The PDK used here is ASAP7 with modified .lib files: the timing, capacitance and power values were changed, while the .lef, .gds and wire RC files are unchanged. All results below are for the modified .lib, and differ from what the original PDK gives.

--- config.mk ---
export PLATFORM = asap7
export DESIGN_NAME = dcache
export DESIGN_NICKNAME = d
export VERILOG_FILES = /design/src/rtl/dcache.sv
export SDC_FILE = /design/constraint.sdc
export NUM_CORES = 1
export LEC_CHECK = 0
export ABC_AREA = 1
export BC_NLDM_LIB_FILES = /design/modified/asap7sc7p5t_AO_RVT_FF_nldm_211120.lib /design/modified/asap7sc7p5t_INVBUF_RVT_FF_nldm_220122.lib /design/modified/asap7sc7p5t_OA_RVT_FF_nldm_211120.lib /design/modified/asap7sc7p5t_SIMPLE_RVT_FF_nldm_211120.lib /design/modified/asap7sc7p5t_SEQ_RVT_FF_nldm_220123.lib
export BUFFER_PORTS_ARGS = -buffer_cell BUFx2_ASAP7_75t_R
export CAP_MARGIN = 15
export CORE_MARGIN = 0.75
export CORE_UTILIZATION = 62
export CORNER = BC
export CTS_BUF_LIST = BUFx16f_ASAP7_75t_R
export CTS_CLUSTER_SIZE = 28
export DETAILED_ROUTE_END_ITERATION = 10
export PLACE_DENSITY = 0.88
export SETUP_SLACK_MARGIN = 50.0
export SLEW_MARGIN = 20
export SYNTH_ARGS = -nofsm -noshare
export SYNTH_HDL_FRONTEND = slang
export SYNTH_SLANG_ARGS = --single-unit
--- constraint.sdc ---
# times in ps, capacitances in fF
create_clock -name clk -period 500 [get_ports clk]
set_input_delay 25 -clock clk [delete_from_list [all_inputs] [get_ports clk]]
set_output_delay 25 -clock clk [all_outputs]
set_load 2 [all_outputs]
--- src/rtl/dcache.sv ---
// Direct-mapped, write-through, no-write-allocate data cache for the memory stage.
// Misses refill a whole line word-by-word; stores always go straight to memory.
module dcache #(
   parameter int LINES = 4,
   parameter int WORDS = 4
) (
   input  logic        clk,
   input  logic        reset,
   input  logic        LoadM,
   input  logic        MemWrite,
   input  logic [31:0] ALUOut,
   input  logic [31:0] WriteData,
   output logic [31:0] ReadData,
   output logic        dhit,
   output logic        mem_req,
   output logic        mem_we,
   output logic [31:0] mem_addr,
   output logic [31:0] mem_wdata,
   input  logic [31:0] mem_rdata,
   input  logic        mem_ready,
   output logic [1:0]  dbg_state
);

   localparam int OFF_W = $clog2(WORDS);
   localparam int IDX_W = $clog2(LINES);
   localparam int TAG_W = 30 - OFF_W - IDX_W;

   localparam logic [1:0] S_IDLE   = 2'd0;
   localparam logic [1:0] S_REFILL = 2'd1;
   localparam logic [1:0] S_WRITE  = 2'd2;
   localparam logic [1:0] S_DONE   = 2'd3;

   localparam logic [31:0] LINE_MASK = ~((32'd1 << (OFF_W + 2)) - 32'd1);
   localparam logic [31:0] WORD_MASK = 32'hFFFF_FFFC;

   // Memory handshake: a word moves on every cycle where mem_req and mem_ready
   // are both 1; mem_req/mem_we/mem_addr/mem_wdata hold until that cycle.

   logic [1:0]       state_q, state_d;
   logic [OFF_W-1:0] cnt_q, cnt_d;
   logic [31:0]      addr_q, addr_d;
   logic [31:0]      wdata_q, wdata_d;
   logic [LINES-1:0] valid_q, valid_d;

   logic [31:0]      data_q [LINES*WORDS];
   logic [TAG_W-1:0] tag_q  [LINES];

   logic [OFF_W-1:0] req_off, lat_off;
   logic [IDX_W-1:0] req_idx, lat_idx;
   logic [TAG_W-1:0] req_tag, lat_tag;
   logic             req_hit, lat_hit;

   logic                   arr_we;
   logic [IDX_W+OFF_W-1:0] arr_waddr;
   logic [31:0]            arr_wdata;
   logic                   tag_we;

   assign req_off = ALUOut[OFF_W+1:2];
   assign req_idx = ALUOut[OFF_W+IDX_W+1:OFF_W+2];
   assign req_tag = ALUOut[31:OFF_W+IDX_W+2];
   assign lat_off = addr_q[OFF_W+1:2];
   assign lat_idx = addr_q[OFF_W+IDX_W+1:OFF_W+2];
   assign lat_tag = addr_q[31:OFF_W+IDX_W+2];

   assign req_hit = valid_q[req_idx] && (tag_q[req_idx] == req_tag);
   assign lat_hit = valid_q[lat_idx] && (tag_q[lat_idx] == lat_tag);

   assign dbg_state = state_q;

   always_comb begin
      state_d   = state_q;
      cnt_d     = cnt_q;
      addr_d    = addr_q;
      wdata_d   = wdata_q;
      valid_d   = valid_q;
      dhit      = 1'b0;
      ReadData  = '0;
      mem_req   = 1'b0;
      mem_we    = 1'b0;
      mem_addr  = '0;
      mem_wdata = '0;
      arr_we    = 1'b0;
      arr_waddr = '0;
      arr_wdata = '0;
      tag_we    = 1'b0;
      case (state_q)
         S_IDLE: begin
            dhit = 1'b1;
            if (MemWrite) begin
               dhit    = 1'b0;
               addr_d  = ALUOut & WORD_MASK;
               wdata_d = WriteData;
               state_d = S_WRITE;
            end else if (LoadM) begin
               if (req_hit) begin
                  ReadData = data_q[{req_idx, req_off}];
               end else begin
                  // The victim line is dropped up front so an aborted refill never looks valid.
                  dhit             = 1'b0;
                  addr_d           = ALUOut & LINE_MASK;
                  cnt_d            = '0;
                  valid_d[req_idx] = 1'b0;
                  state_d          = S_REFILL;
               end
            end
         end
         S_REFILL: begin
            mem_req  = 1'b1;
            mem_addr = addr_q | (32'(cnt_q) << 2);
            if (mem_ready) begin
               arr_we    = 1'b1;
               arr_waddr = {lat_idx, cnt_q};
               arr_wdata = mem_rdata;
               cnt_d     = cnt_q + OFF_W'(1);
               if (cnt_q == OFF_W'(WORDS - 1)) begin
                  tag_we           = 1'b1;
                  valid_d[lat_idx] = 1'b1;
                  state_d          = S_IDLE;
               end
            end
         end
         S_WRITE: begin
            mem_req   = 1'b1;
            mem_we    = 1'b1;
            mem_addr  = addr_q;
            mem_wdata = wdata_q;
            if (mem_ready) begin
               if (lat_hit) begin
                  arr_we    = 1'b1;
                  arr_waddr = {lat_idx, lat_off};
                  arr_wdata = wdata_q;
               end
               state_d = S_DONE;
            end
         end
         S_DONE: begin
            // One-cycle acknowledge lets the core retire the store without reissuing it.
            dhit    = 1'b1;
            state_d = S_IDLE;
         end
         default: state_d = S_IDLE;
      endcase
   end

   always_ff @(posedge clk or negedge reset) begin
      if (!reset) begin
         state_q <= S_IDLE;
         cnt_q   <= '0;
         addr_q  <= '0;
         wdata_q <= '0;
         valid_q <= '0;
      end else begin
         state_q <= state_d;
         cnt_q   <= cnt_d;
         addr_q  <= addr_d;
         wdata_q <= wdata_d;
         valid_q <= valid_d;
      end
   end

   always_ff @(posedge clk) begin
      if (arr_we) data_q[arr_waddr] <= arr_wdata;
      if (tag_we) tag_q[lat_idx] <= lat_tag;
   end

endmodule

--- asap7_excerpts/config.mk ---
# From asap7/config.mk (excerpt)
# A value set with ?= is a default, which the design's own settings replace.
export DONT_USE_CELLS          = *x1p*_ASAP7* *xp*_ASAP7*
export DONT_USE_CELLS          += SDF* ICG*
export IO_PLACER_H             ?= M4
export IO_PLACER_V             ?= M5
export PLACE_DENSITY ?= 0.60
export MIN_ROUTING_LAYER       ?= M2
export MIN_CLK_ROUTING_LAYER   ?= M4
export MAX_ROUTING_LAYER       ?= M7
--- asap7_excerpts/tech.lef ---
# From asap7/lef/asap7_tech_1x_201209.lef (excerpt)
LAYER M1
  TYPE ROUTING ;
  DIRECTION VERTICAL ;
  PITCH 0.036 ;
  WIDTH 0.018 ;
END M1
LAYER M2
  TYPE ROUTING ;
  DIRECTION HORIZONTAL ;
  WIDTH 0.018 ;
  PITCH 0.045 0.036 ;
END M2
LAYER M3
  TYPE ROUTING ;
  DIRECTION VERTICAL ;
  PITCH 0.036 ;
  WIDTH 0.018 ;
END M3
LAYER M4
  TYPE ROUTING ;
  DIRECTION HORIZONTAL ;
  PITCH 0.048 ;
  WIDTH 0.024 ;
END M4
LAYER M5
  TYPE ROUTING ;
  DIRECTION VERTICAL ;
  PITCH 0.048 ;
  WIDTH 0.024 ;
END M5
LAYER M6
  TYPE ROUTING ;
  DIRECTION HORIZONTAL ;
  PITCH 0.064 ;
  WIDTH 0.032 ;
END M6
LAYER M7
  TYPE ROUTING ;
  DIRECTION VERTICAL ;
  PITCH 0.064 ;
  WIDTH 0.032 ;
  TYPE ROUTING ;
  DIRECTION VERTICAL ;
END M7
# From asap7/lef/asap7sc7p5t_28_R_1x_220121a.lef (excerpt)
SITE asap7sc7p5t
  CLASS CORE ;
  SIZE 0.054 BY 0.270 ;
END asap7sc7p5t
--- asap7_excerpts/setRC.tcl ---
# From asap7/setRC.tcl (excerpt)
# kohm/um and fF/um, for estimates until the routed wires are extracted.
set_layer_rc -layer M2 -resistance 4.62311E-02 -capacitance 1.84542E-01
set_layer_rc -layer M3 -resistance 3.63251E-02 -capacitance 1.53955E-01
set_layer_rc -layer M4 -resistance 2.03083E-02 -capacitance 1.89434E-01
set_layer_rc -layer M5 -resistance 1.93005E-02 -capacitance 1.71593E-01
set_layer_rc -layer M6 -resistance 1.18619E-02 -capacitance 1.76146E-01
set_layer_rc -layer M7 -resistance 1.25311E-02 -capacitance 1.47030E-01
set_wire_rc -signal -resistance 3.23151E-02 -capacitance 1.73323E-01
set_wire_rc -clock -resistance 5.13971E-02 -capacitance 1.44549E-01
--- asap7_excerpts/modified/cells.lib ---
/* Modified .lib (not the original ASAP7 values) */
/* An excerpt, not the whole library; the values are the modified ones that the flow read. It holds,
   for a selection of cell families, the type with the most instances after synthesis of run 1. It
   also covers part of the worst setup path after layout of run 1. Some of that path's arcs have
   their delay table, with only the index points near the path's slews and loads. Where several
   tables fit an arc's edges, the slowest sets its delay; tables that set no delay on this path are
   left out. The other tables are samples, cut to their first index points. All files have the units
   and conditions of the first. Everything else is left out. */
/* /design/modified/asap7sc7p5t_AO_RVT_FF_nldm_211120.lib (modified) */
library (asap7sc7p5t_AO_RVT_FF_nldm_211120) {
  delay_model : table_lookup;
  capacitive_load_unit (1,ff);
  leakage_power_unit : "1pW";
  time_unit : "1ps";
  voltage_unit : "1V";
  nom_voltage : 0.77;
  lu_table_template (delay_template_7x7_x1) {
    variable_1 : input_net_transition;
    variable_2 : total_output_net_capacitance;
  }
  power_lut_template (power_template_7x7_x1) {
    variable_1 : input_transition_time;
    variable_2 : total_output_net_capacitance;
  }
  cell (AO21x1_ASAP7_75t_R) {
    area : 0.08748;
    leakage_power () {
      value : 106.62;
    }
    pin (Y) {
      direction : output;
      function : "(A1 * A2) + (B)";
      max_capacitance : 46.08;
      timing () {
        related_pin : "A1";
        timing_sense : positive_unate;
        timing_type : combinational;
        cell_rise (delay_template_7x7_x1) {
          index_1 ("5, 10");
          index_2 ("0.72, 1.44, 2.88");
          values ( \
            "19.6888, 23.321, 29.8267", \
            "21.0907, 24.7288, 31.2259" \
          );
        }
      }
      internal_power () {
        related_pin : "B";
        when : "(!A1 * !A2)";
        rise_power (power_template_7x7_x1) {
          index_1 ("5, 10");
          index_2 ("0.72, 1.44, 2.88");
          values ( \
            "0.110861, 0.116076, 0.120599", \
            "0.105538, 0.10983, 0.114511" \
          );
        }
      }
    }
    pin (A1) {
      direction : input;
      capacitance : 0.78741;
      rise_capacitance : 0.78741;
      fall_capacitance : 0.776728;
    }
    pin (A2) {
      direction : input;
      capacitance : 0.8054;
      rise_capacitance : 0.8054;
      fall_capacitance : 0.805181;
    }
    pin (B) {
      direction : input;
      capacitance : 0.805768;
      rise_capacitance : 0.796059;
      fall_capacitance : 0.805768;
    }
  }
}
/* /design/modified/asap7sc7p5t_INVBUF_RVT_FF_nldm_220122.lib (modified) */
library (asap7sc7p5t_INVBUF_RVT_FF_nldm_211120) {
  lu_table_template (delay_template_7x7_x1) {
    variable_1 : input_net_transition;
    variable_2 : total_output_net_capacitance;
  }
  cell (BUFx2_ASAP7_75t_R) {
    area : 0.0729;
    leakage_power () {
      value : 174.827;
    }
    pin (Y) {
      direction : output;
      function : "A";
      max_capacitance : 92.16;
    }
    pin (A) {
      direction : input;
      capacitance : 0.646287;
      rise_capacitance : 0.646287;
      fall_capacitance : 0.645911;
    }
  }
  cell (BUFx6f_ASAP7_75t_R) {
    area : 0.1458;
    pin (Y) {
      direction : output;
      function : "A";
      max_capacitance : 184.32;
      timing () {
        related_pin : "A";
        timing_sense : positive_unate;
        timing_type : combinational;
        cell_fall (delay_template_7x7_x1) {
          index_1 ("10, 20, 40, 80");
          index_2 ("11.52, 23.04, 46.08");
          values ( \
            "22.1813, 28.2464, 39.8013", \
            "25.9938, 32.0555, 43.641", \
            "31.7825, 37.975, 49.601", \
            "39.9791, 46.3882, 58.057" \
          );
        }
      }
    }
    pin (A) {
      direction : input;
      capacitance : 1.49314;
      rise_capacitance : 1.49314;
      fall_capacitance : 1.48917;
    }
  }
  cell (INVx1_ASAP7_75t_R) {
    area : 0.04374;
    leakage_power () {
      value : 30.6592;
    }
    pin (Y) {
      direction : output;
      function : "!A";
      max_capacitance : 46.08;
    }
    pin (A) {
      direction : input;
      capacitance : 0.64953;
      rise_capacitance : 0.649494;
      fall_capacitance : 0.64953;
    }
  }
  cell (INVx8_ASAP7_75t_R) {
    area : 0.1458;
    pin (Y) {
      direction : output;
      function : "!A";
      max_capacitance : 368.64;
      timing () {
        related_pin : "A";
        timing_sense : negative_unate;
        timing_type : combinational;
        cell_fall (delay_template_7x7_x1) {
          index_1 ("20, 40");
          index_2 ("11.52, 23.04");
          values ( \
            "15.5085, 22.0717", \
            "19.726, 28.4917" \
          );
        }
      }
    }
    pin (A) {
      direction : input;
      capacitance : 4.86532;
      rise_capacitance : 4.86532;
      fall_capacitance : 4.86211;
    }
  }
}
/* /design/modified/asap7sc7p5t_OA_RVT_FF_nldm_211120.lib (modified) */
library (asap7sc7p5t_OA_RVT_FF_nldm_211120) {
  lu_table_template (delay_template_7x7_x1) {
    variable_1 : input_net_transition;
    variable_2 : total_output_net_capacitance;
  }
  power_lut_template (power_template_7x7_x1) {
    variable_1 : input_transition_time;
    variable_2 : total_output_net_capacitance;
  }
  cell (OAI21x1_ASAP7_75t_R) {
    area : 0.11664;
    leakage_power () {
      value : 127.289;
    }
    pin (Y) {
      direction : output;
      function : "(!A1 * !A2) + (!B)";
      max_capacitance : 46.08;
      timing () {
        related_pin : "B";
        timing_sense : negative_unate;
        timing_type : combinational;
        when : "(!A1 * A2)";
        cell_fall (delay_template_7x7_x1) {
          index_1 ("10, 20, 40");
          index_2 ("0.72, 1.44");
          values ( \
            "8.01763, 9.64827", \
            "9.96004, 12.0911", \
            "12.4684, 15.2505" \
          );
        }
      }
      internal_power () {
        related_pin : "B";
        when : "(!A1 * A2)";
        rise_power (power_template_7x7_x1) {
          index_1 ("5, 10");
          index_2 ("0.72, 1.44, 2.88");
          values ( \
            "0.300382, 0.30619, 0.314268", \
            "0.293423, 0.296928, 0.304333" \
          );
        }
      }
    }
    pin (A1) {
      direction : input;
      capacitance : 1.22682;
      rise_capacitance : 1.22682;
      fall_capacitance : 1.21267;
    }
    pin (A2) {
      direction : input;
      capacitance : 1.06813;
      rise_capacitance : 1.06683;
      fall_capacitance : 1.06813;
    }
    pin (B) {
      direction : input;
      capacitance : 1.3651;
      rise_capacitance : 1.36449;
      fall_capacitance : 1.3651;
    }
  }
}
/* /design/modified/asap7sc7p5t_SIMPLE_RVT_FF_nldm_211120.lib (modified) */
library (asap7sc7p5t_SIMPLE_RVT_FF_nldm_250407) {
  lu_table_template (delay_template_7x7) {
    variable_1 : input_net_transition;
    variable_2 : total_output_net_capacitance;
  }
  cell (AND2x4_ASAP7_75t_R) {
    area : 0.1458;
    pin (Y) {
      direction : output;
      function : "(A * B)";
      max_capacitance : 184.32;
      timing () {
        related_pin : "B";
        timing_sense : positive_unate;
        timing_type : combinational;
        cell_rise (delay_template_7x7) {
          index_1 ("5, 10, 20");
          index_2 ("11.52, 23.04");
          values ( \
            "21.6953, 29.932", \
            "23.2066, 31.4542", \
            "25.9017, 34.1585" \
          );
        }
      }
    }
    pin (A) {
      direction : input;
      capacitance : 1.45549;
      rise_capacitance : 1.45549;
      fall_capacitance : 1.42633;
    }
    pin (B) {
      direction : input;
      capacitance : 1.40262;
      rise_capacitance : 1.40013;
      fall_capacitance : 1.40262;
    }
  }
  cell (AND3x1_ASAP7_75t_R) {
    area : 0.08748;
    cell_leakage_power : 65.7719;
    leakage_power () {
      value : 65.7719;
    }
    pin (Y) {
      direction : output;
      function : "(A * B * C)";
      max_capacitance : 46.08;
    }
    pin (A) {
      direction : input;
      capacitance : 0.842785;
      rise_capacitance : 0.841624;
      fall_capacitance : 0.842785;
    }
    pin (B) {
      direction : input;
      capacitance : 0.790057;
      rise_capacitance : 0.790057;
      fall_capacitance : 0.775646;
    }
    pin (C) {
      direction : input;
      capacitance : 0.832588;
      rise_capacitance : 0.832588;
      fall_capacitance : 0.817187;
    }
  }
  cell (NAND2x1_ASAP7_75t_R) {
    area : 0.08748;
    cell_leakage_power : 117.567;
    leakage_power () {
      value : 117.567;
    }
    pin (Y) {
      direction : output;
      function : "(!A) + (!B)";
      max_capacitance : 46.08;
      timing () {
        related_pin : "A";
        timing_sense : negative_unate;
        timing_type : combinational;
        cell_rise (delay_template_7x7) {
          index_1 ("5, 10");
          index_2 ("0.72, 1.44");
          values ( \
            "13.9589, 17.563", \
            "16.9092, 20.5348" \
          );
        }
      }
    }
    pin (A) {
      direction : input;
      capacitance : 1.41346;
      rise_capacitance : 1.41346;
      fall_capacitance : 1.36936;
    }
    pin (B) {
      direction : input;
      capacitance : 1.41552;
      rise_capacitance : 1.41341;
      fall_capacitance : 1.41552;
    }
  }
  cell (NOR2x1_ASAP7_75t_R) {
    area : 0.08748;
    cell_leakage_power : 81.195;
    leakage_power () {
      value : 81.195;
    }
    pin (Y) {
      direction : output;
      function : "(!A * !B)";
      max_capacitance : 46.08;
      timing () {
        related_pin : "A";
        timing_sense : negative_unate;
        timing_type : combinational;
        cell_rise (delay_template_7x7) {
          index_1 ("5, 10, 20");
          index_2 ("0.72, 1.44, 2.88");
          values ( \
            "9.54156, 12.1981, 17.3939", \
            "11.2554, 13.9967, 19.2186", \
            "13.4634, 16.7318, 22.5341" \
          );
        }
      }
    }
    pin (A) {
      direction : input;
      capacitance : 1.41627;
      rise_capacitance : 1.36858;
      fall_capacitance : 1.41627;
    }
    pin (B) {
      direction : input;
      capacitance : 1.43545;
      rise_capacitance : 1.43545;
      fall_capacitance : 1.4329;
    }
  }
  cell (OR4x1_ASAP7_75t_R) {
    area : 0.10206;
    cell_leakage_power : 107.898;
    leakage_power () {
      value : 107.898;
    }
    pin (Y) {
      direction : output;
      function : "(A) + (B) + (C) + (D)";
      max_capacitance : 46.08;
      timing () {
        related_pin : "A";
        timing_sense : positive_unate;
        timing_type : combinational;
        cell_rise (delay_template_7x7) {
          index_1 ("5, 10, 20");
          index_2 ("0.72, 1.44, 2.88");
          values ( \
            "13.996, 16.8859, 22.3055", \
            "15.9958, 18.8891, 24.3246", \
            "18.7525, 21.7035, 27.1852" \
          );
        }
      }
    }
    pin (A) {
      direction : input;
      capacitance : 0.860578;
      rise_capacitance : 0.860578;
      fall_capacitance : 0.858548;
    }
    pin (B) {
      direction : input;
      capacitance : 0.803875;
      rise_capacitance : 0.788809;
      fall_capacitance : 0.803875;
    }
    pin (C) {
      direction : input;
      capacitance : 0.802158;
      rise_capacitance : 0.785562;
      fall_capacitance : 0.802158;
    }
    pin (D) {
      direction : input;
      capacitance : 0.82588;
      rise_capacitance : 0.807838;
      fall_capacitance : 0.82588;
    }
  }
  cell (TIEHIx1_ASAP7_75t_R) {
    area : 0.04374;
    cell_leakage_power : 1.16754;
    leakage_power () {
      value : 1.16754;
    }
    pin (H) {
      direction : output;
      function : "1";
    }
  }
  cell (XOR2x2_ASAP7_75t_R) {
    area : 0.16038;
    cell_leakage_power : 217.654;
    leakage_power () {
      value : 217.654;
    }
    pin (Y) {
      direction : output;
      function : "(A * !B) + (!A * B)";
      max_capacitance : 92.16;
      timing () {
        related_pin : "A";
        timing_sense : non_unate;
        timing_type : combinational;
        cell_rise (delay_template_7x7) {
          index_1 ("5, 10");
          index_2 ("1.44, 2.88");
          values ( \
            "25.818, 28.7075", \
            "27.458, 30.3521" \
          );
        }
      }
    }
    pin (A) {
      direction : input;
      capacitance : 1.24478;
      rise_capacitance : 1.1484;
      fall_capacitance : 1.24478;
    }
    pin (B) {
      direction : input;
      capacitance : 1.35217;
      rise_capacitance : 1.35217;
      fall_capacitance : 1.344;
    }
  }
}
/* /design/modified/asap7sc7p5t_SEQ_RVT_FF_nldm_220123.lib (modified) */
library (asap7sc7p5t_SEQ_RVT_FF_nldm_220123) {
  lu_table_template (delay_template_7x7) {
    variable_1 : input_net_transition;
    variable_2 : total_output_net_capacitance;
  }
  power_lut_template (passive_power_template_7x1) {
    variable_1 : input_transition_time;
  }
  cell (DFFASRHQNx1_ASAP7_75t_R) {
    area : 0.37908;
    pin (QN) {
      direction : output;
      function : "IQN";
      max_capacitance : 46.08;
      timing () {
        related_pin : "CLK";
        timing_sense : non_unate;
        timing_type : rising_edge;
        cell_fall (delay_template_7x7) {
          index_1 ("10, 20");
          index_2 ("0.72, 1.44, 2.88, 5.76");
          values ( \
            "51.7543, 57.0899, 65.6805, 78.7779", \
            "55.5652, 60.8925, 69.4948, 82.5928" \
          );
        }
      }
    }
    pin (CLK) {
      direction : input;
      capacitance : 0.4629;
      rise_capacitance : 0.4629;
      fall_capacitance : 0.462721;
    }
    pin (D) {
      direction : input;
      capacitance : 0.573555;
      rise_capacitance : 0.573555;
      fall_capacitance : 0.57087;
    }
    pin (RESETN) {
      direction : input;
      capacitance : 0.738676;
      rise_capacitance : 0.738676;
      fall_capacitance : 0.736279;
    }
    pin (SETN) {
      direction : input;
      capacitance : 1.0713;
      rise_capacitance : 1.06914;
      fall_capacitance : 1.0713;
    }
    ff (IQN,IQNN) {
      clear : "!SETN";
      clocked_on : "CLK";
      next_state : "!D";
      preset : "!RESETN";
    }
  }
  cell (DFFHQNx1_ASAP7_75t_R) {
    area : 0.2916;
    leakage_power () {
      value : 140.149;
    }
    pin (QN) {
      direction : output;
      function : "IQN";
      max_capacitance : 46.08;
    }
    pin (CLK) {
      direction : input;
      capacitance : 0.480249;
      rise_capacitance : 0.476053;
      fall_capacitance : 0.480249;
      internal_power () {
        when : "(!D * !QN)";
        fall_power (passive_power_template_7x1) {
          index_1 ("5, 10");
          values ( \
            "0.510957, 0.506832" \
          );
        }
      }
    }
    pin (D) {
      direction : input;
      capacitance : 0.571642;
      rise_capacitance : 0.571642;
      fall_capacitance : 0.569716;
    }
    ff (IQN,IQNN) {
      clocked_on : "CLK";
      next_state : "!D";
    }
  }
}
The following results are with the modified .lib, not the original.
Cells and area after synthesis of run 1, for the excerpt's cell types
{"cell_type": "OAI21x1", "n": 1189, "total_area_um2": 138.685}
{"cell_type": "INVx1", "n": 747, "total_area_um2": 32.674}
{"cell_type": "DFFHQNx1", "n": 616, "total_area_um2": 179.626}
{"cell_type": "AO21x1", "n": 541, "total_area_um2": 47.327}
{"cell_type": "BUFx2", "n": 289, "total_area_um2": 21.068}
{"cell_type": "NOR2x1", "n": 211, "total_area_um2": 18.458}
{"cell_type": "AND3x1", "n": 183, "total_area_um2": 16.009}
{"cell_type": "DFFASRHQNx1", "n": 70, "total_area_um2": 26.536}
{"cell_type": "XOR2x2", "n": 31, "total_area_um2": 4.972}
{"cell_type": "NAND2x1", "n": 23, "total_area_um2": 2.012}
{"cell_type": "BUFx6f", "n": 16, "total_area_um2": 2.333}
{"cell_type": "AND2x4", "n": 4, "total_area_um2": 0.583}
{"cell_type": "OR4x1", "n": 1, "total_area_um2": 0.102}
{"cell_type": "TIEHIx1", "n": 1, "total_area_um2": 0.044}
{"cell_type": "other types (23)", "n": 668, "total_area_um2": 72.842}
{"cell_type": "all cells", "n": 4590, "total_area_um2": 563.269}

Cell delays on the worst setup path of the routed design of run 1
With extracted wires. A load is pins plus wire; the timer also models wire resistance, so a delay can differ from the table's value at that load.
{"block": "layout_path_start", "path_kind": "register -> register", "launch_clock_arrival_ps": 84.4}
{"cell_type": "DFFASRHQNx1", "arc": "CLK -> QN", "edge_in_out": "rise -> fall", "wire_delay_in_ps": 0.0, "input_transition_ps": 19.4, "load_cap_fF": 2.38, "cell_delay_ps": 66.2}
{"cell_type": "BUFx6f", "arc": "A -> Y", "edge_in_out": "fall -> fall", "wire_delay_in_ps": 0.1, "input_transition_ps": 33.4, "load_cap_fF": 20.19, "cell_delay_ps": 31.3}
{"cell_type": "BUFx24", "arc": "A -> Y", "edge_in_out": "fall -> fall", "wire_delay_in_ps": 5.7, "input_transition_ps": 34.6, "load_cap_fF": 21.00, "cell_delay_ps": 34.8}
{"cell_type": "AND2x2", "arc": "B -> Y", "edge_in_out": "fall -> fall", "wire_delay_in_ps": 10.0, "input_transition_ps": 36.0, "load_cap_fF": 1.25, "cell_delay_ps": 23.2}
{"cell_type": "OAI21x1", "arc": "A2 -> Y", "edge_in_out": "fall -> rise", "wire_delay_in_ps": 0.1, "input_transition_ps": 7.9, "load_cap_fF": 0.83, "cell_delay_ps": 8.8}
{"cell_type": "AND2x2", "arc": "B -> Y", "edge_in_out": "rise -> rise", "wire_delay_in_ps": 0.1, "input_transition_ps": 14.4, "load_cap_fF": 1.24, "cell_delay_ps": 17.5}
{"cell_type": "XOR2x2", "arc": "A -> Y", "edge_in_out": "rise -> rise", "wire_delay_in_ps": 0.1, "input_transition_ps": 8.2, "load_cap_fF": 0.88, "cell_delay_ps": 25.7}
{"cell_type": "AND2x2", "arc": "B -> Y", "edge_in_out": "rise -> rise", "wire_delay_in_ps": 0.1, "input_transition_ps": 9.2, "load_cap_fF": 1.17, "cell_delay_ps": 15.9}
{"cell_type": "AND2x2", "arc": "B -> Y", "edge_in_out": "rise -> rise", "wire_delay_in_ps": 0.2, "input_transition_ps": 7.8, "load_cap_fF": 1.17, "cell_delay_ps": 15.5}
{"cell_type": "AND2x2", "arc": "B -> Y", "edge_in_out": "rise -> rise", "wire_delay_in_ps": 0.2, "input_transition_ps": 8.0, "load_cap_fF": 1.52, "cell_delay_ps": 16.1}
{"cell_type": "AND2x4", "arc": "A -> Y", "edge_in_out": "rise -> rise", "wire_delay_in_ps": 0.1, "input_transition_ps": 8.9, "load_cap_fF": 3.32, "cell_delay_ps": 15.6}
{"cell_type": "AND3x4", "arc": "C -> Y", "edge_in_out": "rise -> rise", "wire_delay_in_ps": 1.1, "input_transition_ps": 10.3, "load_cap_fF": 4.60, "cell_delay_ps": 24.2}
{"cell_type": "INVx4", "arc": "A -> Y", "edge_in_out": "rise -> fall", "wire_delay_in_ps": 0.3, "input_transition_ps": 14.3, "load_cap_fF": 2.36, "cell_delay_ps": 8.8}
{"cell_type": "OAI21x1", "arc": "A1 -> Y", "edge_in_out": "fall -> rise", "wire_delay_in_ps": 0.1, "input_transition_ps": 9.9, "load_cap_fF": 5.83, "cell_delay_ps": 22.7}
{"cell_type": "BUFx3", "arc": "A -> Y", "edge_in_out": "rise -> rise", "wire_delay_in_ps": 0.4, "input_transition_ps": 44.5, "load_cap_fF": 1.52, "cell_delay_ps": 25.0}
{"cell_type": "AND2x4", "arc": "B -> Y", "edge_in_out": "rise -> rise", "wire_delay_in_ps": 0.1, "input_transition_ps": 9.6, "load_cap_fF": 13.80, "cell_delay_ps": 24.4}
{"cell_type": "INVx8", "arc": "A -> Y", "edge_in_out": "rise -> fall", "wire_delay_in_ps": 0.5, "input_transition_ps": 26.5, "load_cap_fF": 20.56, "cell_delay_ps": 18.2}
{"cell_type": "BUFx6f", "arc": "A -> Y", "edge_in_out": "fall -> fall", "wire_delay_in_ps": 9.1, "input_transition_ps": 45.2, "load_cap_fF": 27.07, "cell_delay_ps": 33.7}
{"cell_type": "OAI21x1", "arc": "A2 -> Y", "edge_in_out": "fall -> rise", "wire_delay_in_ps": 16.7, "input_transition_ps": 63.1, "load_cap_fF": 1.49, "cell_delay_ps": 19.3}
{"cell_type": "OAI21x1", "arc": "B -> Y", "edge_in_out": "rise -> fall", "wire_delay_in_ps": 0.1, "input_transition_ps": 23.6, "load_cap_fF": 0.63, "cell_delay_ps": 10.1}
{"block": "layout_path_end", "t_arrival_ps": 586.5, "required_ps": 581.1, "slack_ps": -5.5}

The following results are with the modified .lib, not the original.
==> metrics.md, run 1 <==
| Metric | Value |
|---|---|
| Status | `finished, violations left` |
| Violated checks | `negative setup slack` |
| Most frequent cells in the layout | `1,189 x OAI21x1, 732 x INVx1, 616 x DFFHQNx1` |
| # clock sinks | `686` |
| Post-synth top flop | `DFFHQNx1` |
| Levels on crit path | `19` |
| Post-synthesis cell count | `4,590` |
| Crit-path max cell delay | `66 ps` |
| Minimum clock period | `505 ps` |
| ANT nets after route | `0` |
| DR vias | `43,300` |
| Die height | `31.6 um` |
| Cell Area, Placed | `586 um^2` |
| RSZ-0062 raised after global routing | `yes` |
| DP HPWL | `9070 um` |
| H-tree Lvls | `1` |
| Nets@finish | `5,161` |
| Cells along the critical path | `BUFx6f, BUFx24, AND2x2, OAI21x1, AND2x2, XOR2x2, AND2x2, AND2x2, AND2x2, AND2x4, AND3x4, INVx4, OAI21x1, BUFx3, AND2x4, INVx8, BUFx6f, OAI21x1, OAI21x1` |
| Maximum Capacitance Violations | `0` |
| RR Startpoint | `addr_q[4]` |
| Die Footprint | `0.00100 mm^2` |
| Wire length of the first global-routing pass | `20,900 um` |
| Critical Path Fanout Max | `20` |
| Crit path arrival time | `587 ps` |
| Final setup viols | `13` |
| Power density over cell area | `9930 mW/mm^2` |
| End-of-flow core utilization | `69.3%` |
| CTS tree | `done` |
| Post-synthesis sequential area ratio | `36.6%` |
| Kind of end point of the critical path | `flip-flop` |
| R2r setup slk | `-5 ps` |
| RePlAce Congestion | `0.598` |
| CP Data Required Time | `581 ps` |
| Final Max Slew Viols | `0` |
| Total GRT Usage | `16.3%` |
| Final cell count without fillers | `5,362` |
| Register bit total from synthesis | `686` |
| Skew final | `14.5 ps` |
| Max Buffers Root-to-Sink | `3` |
| Final worst setup slack | `-5.46 ps` |
| Slowest CP cell | `DFFASRHQNx1` |
| Commonest non-fill, non-tap cell in the layout | `OAI21x1` |
| Leak | `576 nW` |
| Starting DRT DRC Count | `967` |
| Slew margin rel. | `11.2%` |
| Element type at the critical path start | `flip-flop` |
| Antenna cells | `0` |
| Final period utilization | `101%` |
| First-pass iteration count of the detailed router | `4` |
| Root Buffer | `BUFx16f` |
| Most used cell, CP | `AND2x2` |
| Worst setup endpoint | `data_q[6][31]` |
| Async set-reset flop share out of synthesis | `10.2%` |
| Cell Area, Synth | `563 um^2` |
| Starting Density | `62.4%` |
| Syn_area_per_cell | `0.123 um^2` |
| Worst-Margin Slew | `284 ps` |
| Ys Warns | `1` |
| Share of layout cells above drive strength 1 | `25.9%` |
| Delay-heaviest family, CP | `simple AND/OR/NAND/NOR gates` |
| Routed WL per cell | `2.59 um` |
| Buf+Inv Stages, Crit Path | `6` |
| Boundary Pins | `202` |
| Fmax | `1980 MHz` |
| Final wirelength | `13,900 um` |
| Clk pin slew, worst setup/hold paths | `19 ps` |
| Vias in the first global route | `38,800` |
| Launch point of the worst path | `addr_q[4]` |
| Row Count | `111` |
| Final Hold Viols | `0` |
| Crit path kind | `flip-flop to flip-flop` |
| Die Wd | `31.6 um` |
| RR Endpoint | `data_q[6][31]` |
| Core region area | `903 um^2` |
| Largest net degree at the start of global routing | `102` |
| Worst r2r path cells | `19` |
| GR Overflow Total | `0` |
| Worst VDD drop | `4870 uV` |
| Post-layout instance area | `626 um^2` |
| DRC viols | `0` |
| Filler cells | `3,874` |
| IO buf count | `197` |
| Placed cells | `4,998` |
| CTS buffer count | `31` |
| Post-synthesis cell type count | `37` |
| Clk Latency, worst-skew pair | `93 ps` |
| Layout Area Growth over Synthesis | `11.1%` |
| Worst min path class | `input port to flip-flop` |
| DR vias/cell | `8.08` |
## sequential cells by signal, summed over array words and instances (netlist names)
signal and cells:
wdata_q 32, tag_q 104, dbg_state 2, cnt_q 2
data_q 512, valid_q 4, addr_q 30
## metal layers
layer	routed length (um)	vias to the layer above	share of wire (%)	track usage (%)
M6	32	0	0.23	0.352
M1	-	15900	-	-
M3	6890	3805	50	34.0
M4	2330	318	17	4.67
M5	335	8	2.4	2.44
M7	0	-	0	0
M2	4280	23300	31	37.8
## kinds of logic after synthesis
logic type,after synthesis,share of synthesized area [%]
compound gates,2087,40.4
buf+inv,1157,12.1
flops,686,36.6
simple gates,627,10.0
xor+xnor,31,0.883
other cells,2,0.0155
## repair_timing
item / in CTS / in global routing
endpoints found under the hold margin: 437 / 0
hold buffers: 281 / 0
gates cloned: 1 / 4
endpoints found under the setup margin: 545 / 559
gates resized for setup: 15 / 67
setup buffers: 6 / 15
pin swaps: 2 / 9
## synthesized netlist by cell type (all sizes together) (3+ instances only)
cell type / count / area, um^2
AOI21: 100 / 11.7
INV: 764 / 33.8
AND3: 185 / 16.4
OA211: 4 / 0.467
AO21: 541 / 47.3
BUF: 393 / 34.4
DFFASRHQN: 70 / 26.5
NAND2: 31 / 3.18
OA22: 45 / 6.56
OAI22: 4 / 0.583
AND5: 3 / 0.350
AND4: 6 / 0.612
AND2: 182 / 16.2
XOR2: 31 / 4.97
DFFHQN: 616 / 180
AO221: 29 / 4.23
OA21: 174 / 17.8
NOR2: 218 / 19.5
OAI21: 1189 / 139
## worst min-delay path by stage
stage                  startpoint             to  slack, ps  depth (start not counted)
detailed placement      ALUOut[9]      addr_q[9]         47                          3
floorplan                   reset     addr_q[10]          2                          0
finish              mem_rdata[19]  data_q[0][19]          1                          4
CTS                    ALUOut[23]     addr_q[23]        0.3                          6
global route        mem_rdata[19]  data_q[0][19]        0.9                          4
global placement        ALUOut[8]      addr_q[8]         47                          3
## metrics by stage
step,hold WS [ps],setup TNS (ps),setup slack (ps),total power [mW]
after floorplan,2.01,0,43.3,4.46
after global placement,47.1,0,2.92,4.82
after detailed placement,47.2,0,2.11,4.86
after CTS,0.326,0,13.7,6.12
after global routing,0.858,-274,-6.60,6.37
final,1.09,-43.1,-5.46,6.22
## layout make-up
| type | count | area, um^2 | share of cell area, % |
|---|---|---|---|
| clock buffers | 32 | 10.3 | 1.64 |
| clock inverters | 25 | 2.00 | 0.319 |
| inverters | 764 | 34.7 | 5.55 |
| multi-input cells | 2745 | 290 | 46.3 |
| flip-flops and latches | 686 | 206 | 32.9 |
| well taps | 278 | 8.11 | 1.30 |
| tie cells | 72 | 3.15 | 0.503 |
| repair buffers | 759 | 71.5 | 11.4 |
| repair inverters | 1 | 0.0875 | 0.0140 |
## worst reg2reg max path, stage by stage (launching register included)
cell,delay [ps]
DFFASRHQNx1,66
BUFx6f,31
BUFx24,41
AND2x2,33
OAI21x1,9
AND2x2,18
XOR2x2,26
AND2x2,16
AND2x2,16
AND2x2,16
AND2x4,16
AND3x4,25
INVx4,9
OAI21x1,23
BUFx3,25
AND2x4,24
INVx8,19
BUFx6f,43
OAI21x1,36
OAI21x1,10
## report_power, final
| group | switching (mW) | internal, mW | total, mW |
|---|---|---|---|
| logic | 1.89 | 1.03 | 2.92 |
| clock network | 0.717 | 0.459 | 1.18 |
| registers | 0.263 | 1.86 | 2.12 |
| total | 2.87 | 3.34 | 6.22 |
(Power assumes the default switching activity.)
==> run 2, diff against run 1 <==
Settings changed: CELL_PAD_IN_SITES_DETAIL_PLACEMENT set to 0, CELL_PAD_IN_SITES_GLOBAL_PLACEMENT set to 1, CORE_UTILIZATION 62 to 49.
The following results are with the modified .lib, not the original.
==> run 2 against run 1 <==
  * The flow still finishes with violations (negative setup slack)
  * Clock power increased by 6%
  * Clock skew down 1.8 ps
  * Critical path depth is the same
  * Count of clock-buffer cells in the layout increased by 4
  * Sequential power hardly changed
  * Setup slack worse by 18 ps
  * Final area up 2.5%
  * Sequential cell count is the same
  * Largest cell class unchanged
==> metrics.md, run 2 (synthesized netlist as in run 1, its figures left out) <==
| Metric | Value |
|---|---|
| # clock sinks | `686 (unchanged)` |
| Final setup viols | `14 (+1)` |
| ANT nets after route | `0 (unchanged)` |
| Worst-Margin Slew | `219 ps (-65.4 ps)` |
| WL M2 | `5380 um (+26%)` |
| Sw power | `2.89 mW (+0.85%)` |
| Maximum Capacitance Violations | `0 (unchanged)` |
| Violated checks | `negative setup slack` |
| Cells along the critical path | `BUFx3, BUFx12f, BUFx12f, NOR2x1, OAI21x1, AND2x2, XOR2x2, AND2x2, AND2x2, AND2x2, AND2x4, AND3x4, INVx4, OAI21x1, AND2x6, BUFx6f, NAND2x2, BUFx10, OAI21x1` |
| Final Max Slew Viols | `0 (unchanged)` |
| Core region area | `0.00114 mm^2 (+27%)` |
| Routed wl M3 | `7300 um (+6.0%)` |
| Placed cells | `5,044 (+0.92%)` |
| Fmax | `1910 MHz (-3.4%)` |
| Filler cells | `5,680 (+47%)` |
| Crit-path max cell delay | `65 ps (about the same)` |
| RSZ-0062 raised after global routing | `yes` |
| DP HPWL | `9350 um (+3.1%)` |
| Sequential power share | `33.5% (-0.6 points)` |
| Nets@finish | `5,217 (+1.1%)` |
| Clk Latency, worst-skew pair | `87 ps (-6 ps)` |
| End-of-flow core utilization | `56.1% (-13 points)` |
| Skew final | `12.7 ps (-1.81 ps)` |
| DR vias/cell | `8.03 (-0.54%)` |
| Largest net degree at the start of global routing | `80 (-22%)` |
| Comb power frac | `46.8% (about the same)` |
| Vias in the first global route | `37,300 (-3.8%)` |
| Final period utilization | `105% (+3.6 points)` |
| Die Wd | `35.4 um (+12%)` |
| Element type at the critical path start | `flip-flop` |
| Final wirelength | `15,000 um (+8.2%)` |
| Internal Pwr Total | `3.43 mW (+2.5%)` |
| CP Data Required Time | `561 ps (-20 ps)` |
| RePlAce Congestion | `0.575 (-3.9%)` |
| Starting Density | `49.3% (-13 points)` |
| Crit path kind | `flip-flop to flip-flop` |
| Minimum clock period | `523 ps (+17.9 ps)` |
| Reg area | `206 um^2 (unchanged)` |
| Commonest non-fill, non-tap cell in the layout | `OAI21x1` |
| Boundary Pins | `202 (unchanged)` |
| Largest registers | `data_q x512, tag_q x104, wdata_q x32` |
| Routed WL per cell | `2.75 um (+6.4%)` |
| First-pass iteration count of the detailed router | `4 (unchanged)` |
| IO buf count | `197 (unchanged)` |
| Row Count | `125 (+13%)` |
| Total GRT Usage | `13.4% (-2.9 points)` |
| CTS buffer count | `34 (+9.7%)` |
| Slew margin rel. | `31.7% (+20 points)` |
| Power density over cell area | `9860 mW/mm^2 (-0.70%)` |
| Critical Path Fanout Max | `20 (unchanged)` |
| Status | `finished, violations left` |
| Share of layout cells above drive strength 1 | `26.7% (+0.82 points)` |
| Antenna cells | `0 (unchanged)` |
| Worst VDD drop | `5250 uV (+7.9%)` |
| Largest register FFs | `512 (unchanged)` |
| Clock share of power | `19.7% (+0.8 points)` |
| Final Hold Viols | `0 (unchanged)` |
| Worst Setup Slack post-DPL | `4.46 ps (+2.34 ps)` |
| Top Metal Used | `M5` |
| Area of the multi-input gates | `290 um^2 (+0.17%)` |
| Most used cell, CP | `AND2x2` |
| Crit path arrival time | `585 ps (-2 ps)` |
| Worst min path class | `input port to flip-flop` |
| Net Sw Frac | `45.8% (-0.41 points)` |
| Leak | `631 nW (+9.7%)` |
| H-tree Lvls | `2 (+1)` |
| Starting DRT DRC Count | `824 (-15%)` |
| CTS tree | `done` |
| Clk pin slew, worst setup/hold paths | `20 ps (about the same)` |
| Max Buffers Root-to-Sink | `3 (unchanged)` |
| Layout Area Growth over Synthesis | `13.8%` |
| DR vias | `43,800 (+1.2%)` |
| WL M4 | `2120 um (-9.0%)` |
| Final worst setup slack | `-23.4 ps (-17.9 ps)` |
| Most frequent cells in the layout | `1,189 x OAI21x1, 736 x INVx1, 616 x DFFHQNx1` |
| Die Footprint | `0.00125 mm^2 (+25%)` |
| Final TNS setup | `-232 ps (-189 ps)` |
| Wire length of the first global-routing pass | `21,300 um (+1.8%)` |
| Root Buffer | `BUFx16f` |
| Die height | `35.4 um (+12%)` |
| GR Overflow Total | `0 (unchanged)` |
| DRC viols | `0 (unchanged)` |
| Kind of end point of the critical path | `flip-flop` |
| Largest reg by FF count | `data_q` |
| Final cell count without fillers | `5,454 (+1.7%)` |
| Slowest CP cell | `DFFASRHQNx1` |
==> run 2: changes by cell type in the layout (fill, tap and decap cells not counted), moves of 4 or more <==
cell,previous run,this run
BUFx4f,6,21
INVx1,732,736
BUFx12f,23,42
BUFx4,1,7
BUFx2,477,439
BUFx16f,33,40
AND2x2,175,171
BUFx10,0,8
INVx2,29,25
BUFx3,131,153
BUFx6f,117,128
==> run 2: power by group through the flow <==
stage | combinational, mW | sequential (mW) | clock [mW]
3_3_place_gp | 2.70 | 2.17 | 0
6_report | 2.96 | 2.12 | 1.25
4_1_cts | 2.85 | 2.12 | 1.24
5_1_grt | 3.07 | 2.14 | 1.30
3_5_place_dp | 2.72 | 2.17 | 0
2_1_floorplan | 2.32 | 2.14 | 0
==> run 2: worst paths after layout <==
kind,endpoint,from,slack [ps],depth (start not counted)
min in group asynchronous,wdata_q[20],reset,21,6
max in group asynchronous,valid_q[2],reset,411,5
setup / recovery,data_q[5][14],addr_q[4],-23,19
setup reg to reg,data_q[5][14],addr_q[4],-23,19
hold / removal,data_q[1][21],mem_rdata[21],6,5
hold reg to reg,data_q[2][5],data_q[2][5],57,3
==> run 2: metrics by stage <==
stage | total power [mW] | hold WS [ps] | cell area (um^2)
floorplan | 4.46 | 2.01 | 568
global placement | 4.87 | 47.8 | 589
detailed placement | 4.89 | 48.0 | 589
CTS | 6.22 | 0.0900 | 626
global route | 6.51 | 5.80 | 641
finish | 6.32 | 5.66 | 641
==> run 2: timing repair <==
action / 4_1_cts / 5_1_grt
cloned: 10 / 44
pin swaps: 4 / 21
setup buffers: 15 / 41
hold buffers: 239 / 0
endpoints found under the hold margin: 380 / 0
setup endpoints to repair: 545 / 563
resized for setup: 70 / 152
==> run 2: final cells by class <==
| cell class | instances | share of cell area, % |
|---|---|---|
| Clock inverter | 25 | 0.286 |
| Timing Repair Buffer | 808 | 13.0 |
| Clock buffer | 36 | 1.80 |
| Tap cell | 313 | 1.42 |
| Multi-Input combinational cell | 2745 | 45.3 |
| Inverter | 764 | 5.43 |
| Tie cell | 72 | 0.491 |
| Timing Repair inverter | 5 | 0.134 |
| Sequential cell | 686 | 32.2 |
==> run 2: layer usage <==
layer  vias to the layer above  GRT usage (%)
M1                       16000              -
M2                       24200           33.1
M3                        3372           27.8
M4                         203           2.64
M5                           0           1.39
M6                           0              0
M7                           -              0
==> run 2: critical path, delay by kind of cell, from the launching register on <==
kind | cells | cell delay [ps]
buffers and inverters | 6 | 131
and+or+nand+nor | 9 | 177
DFF | 1 | 65
xor gates and xnor gates | 1 | 26
AOI/OAI and AO/OA | 3 | 58
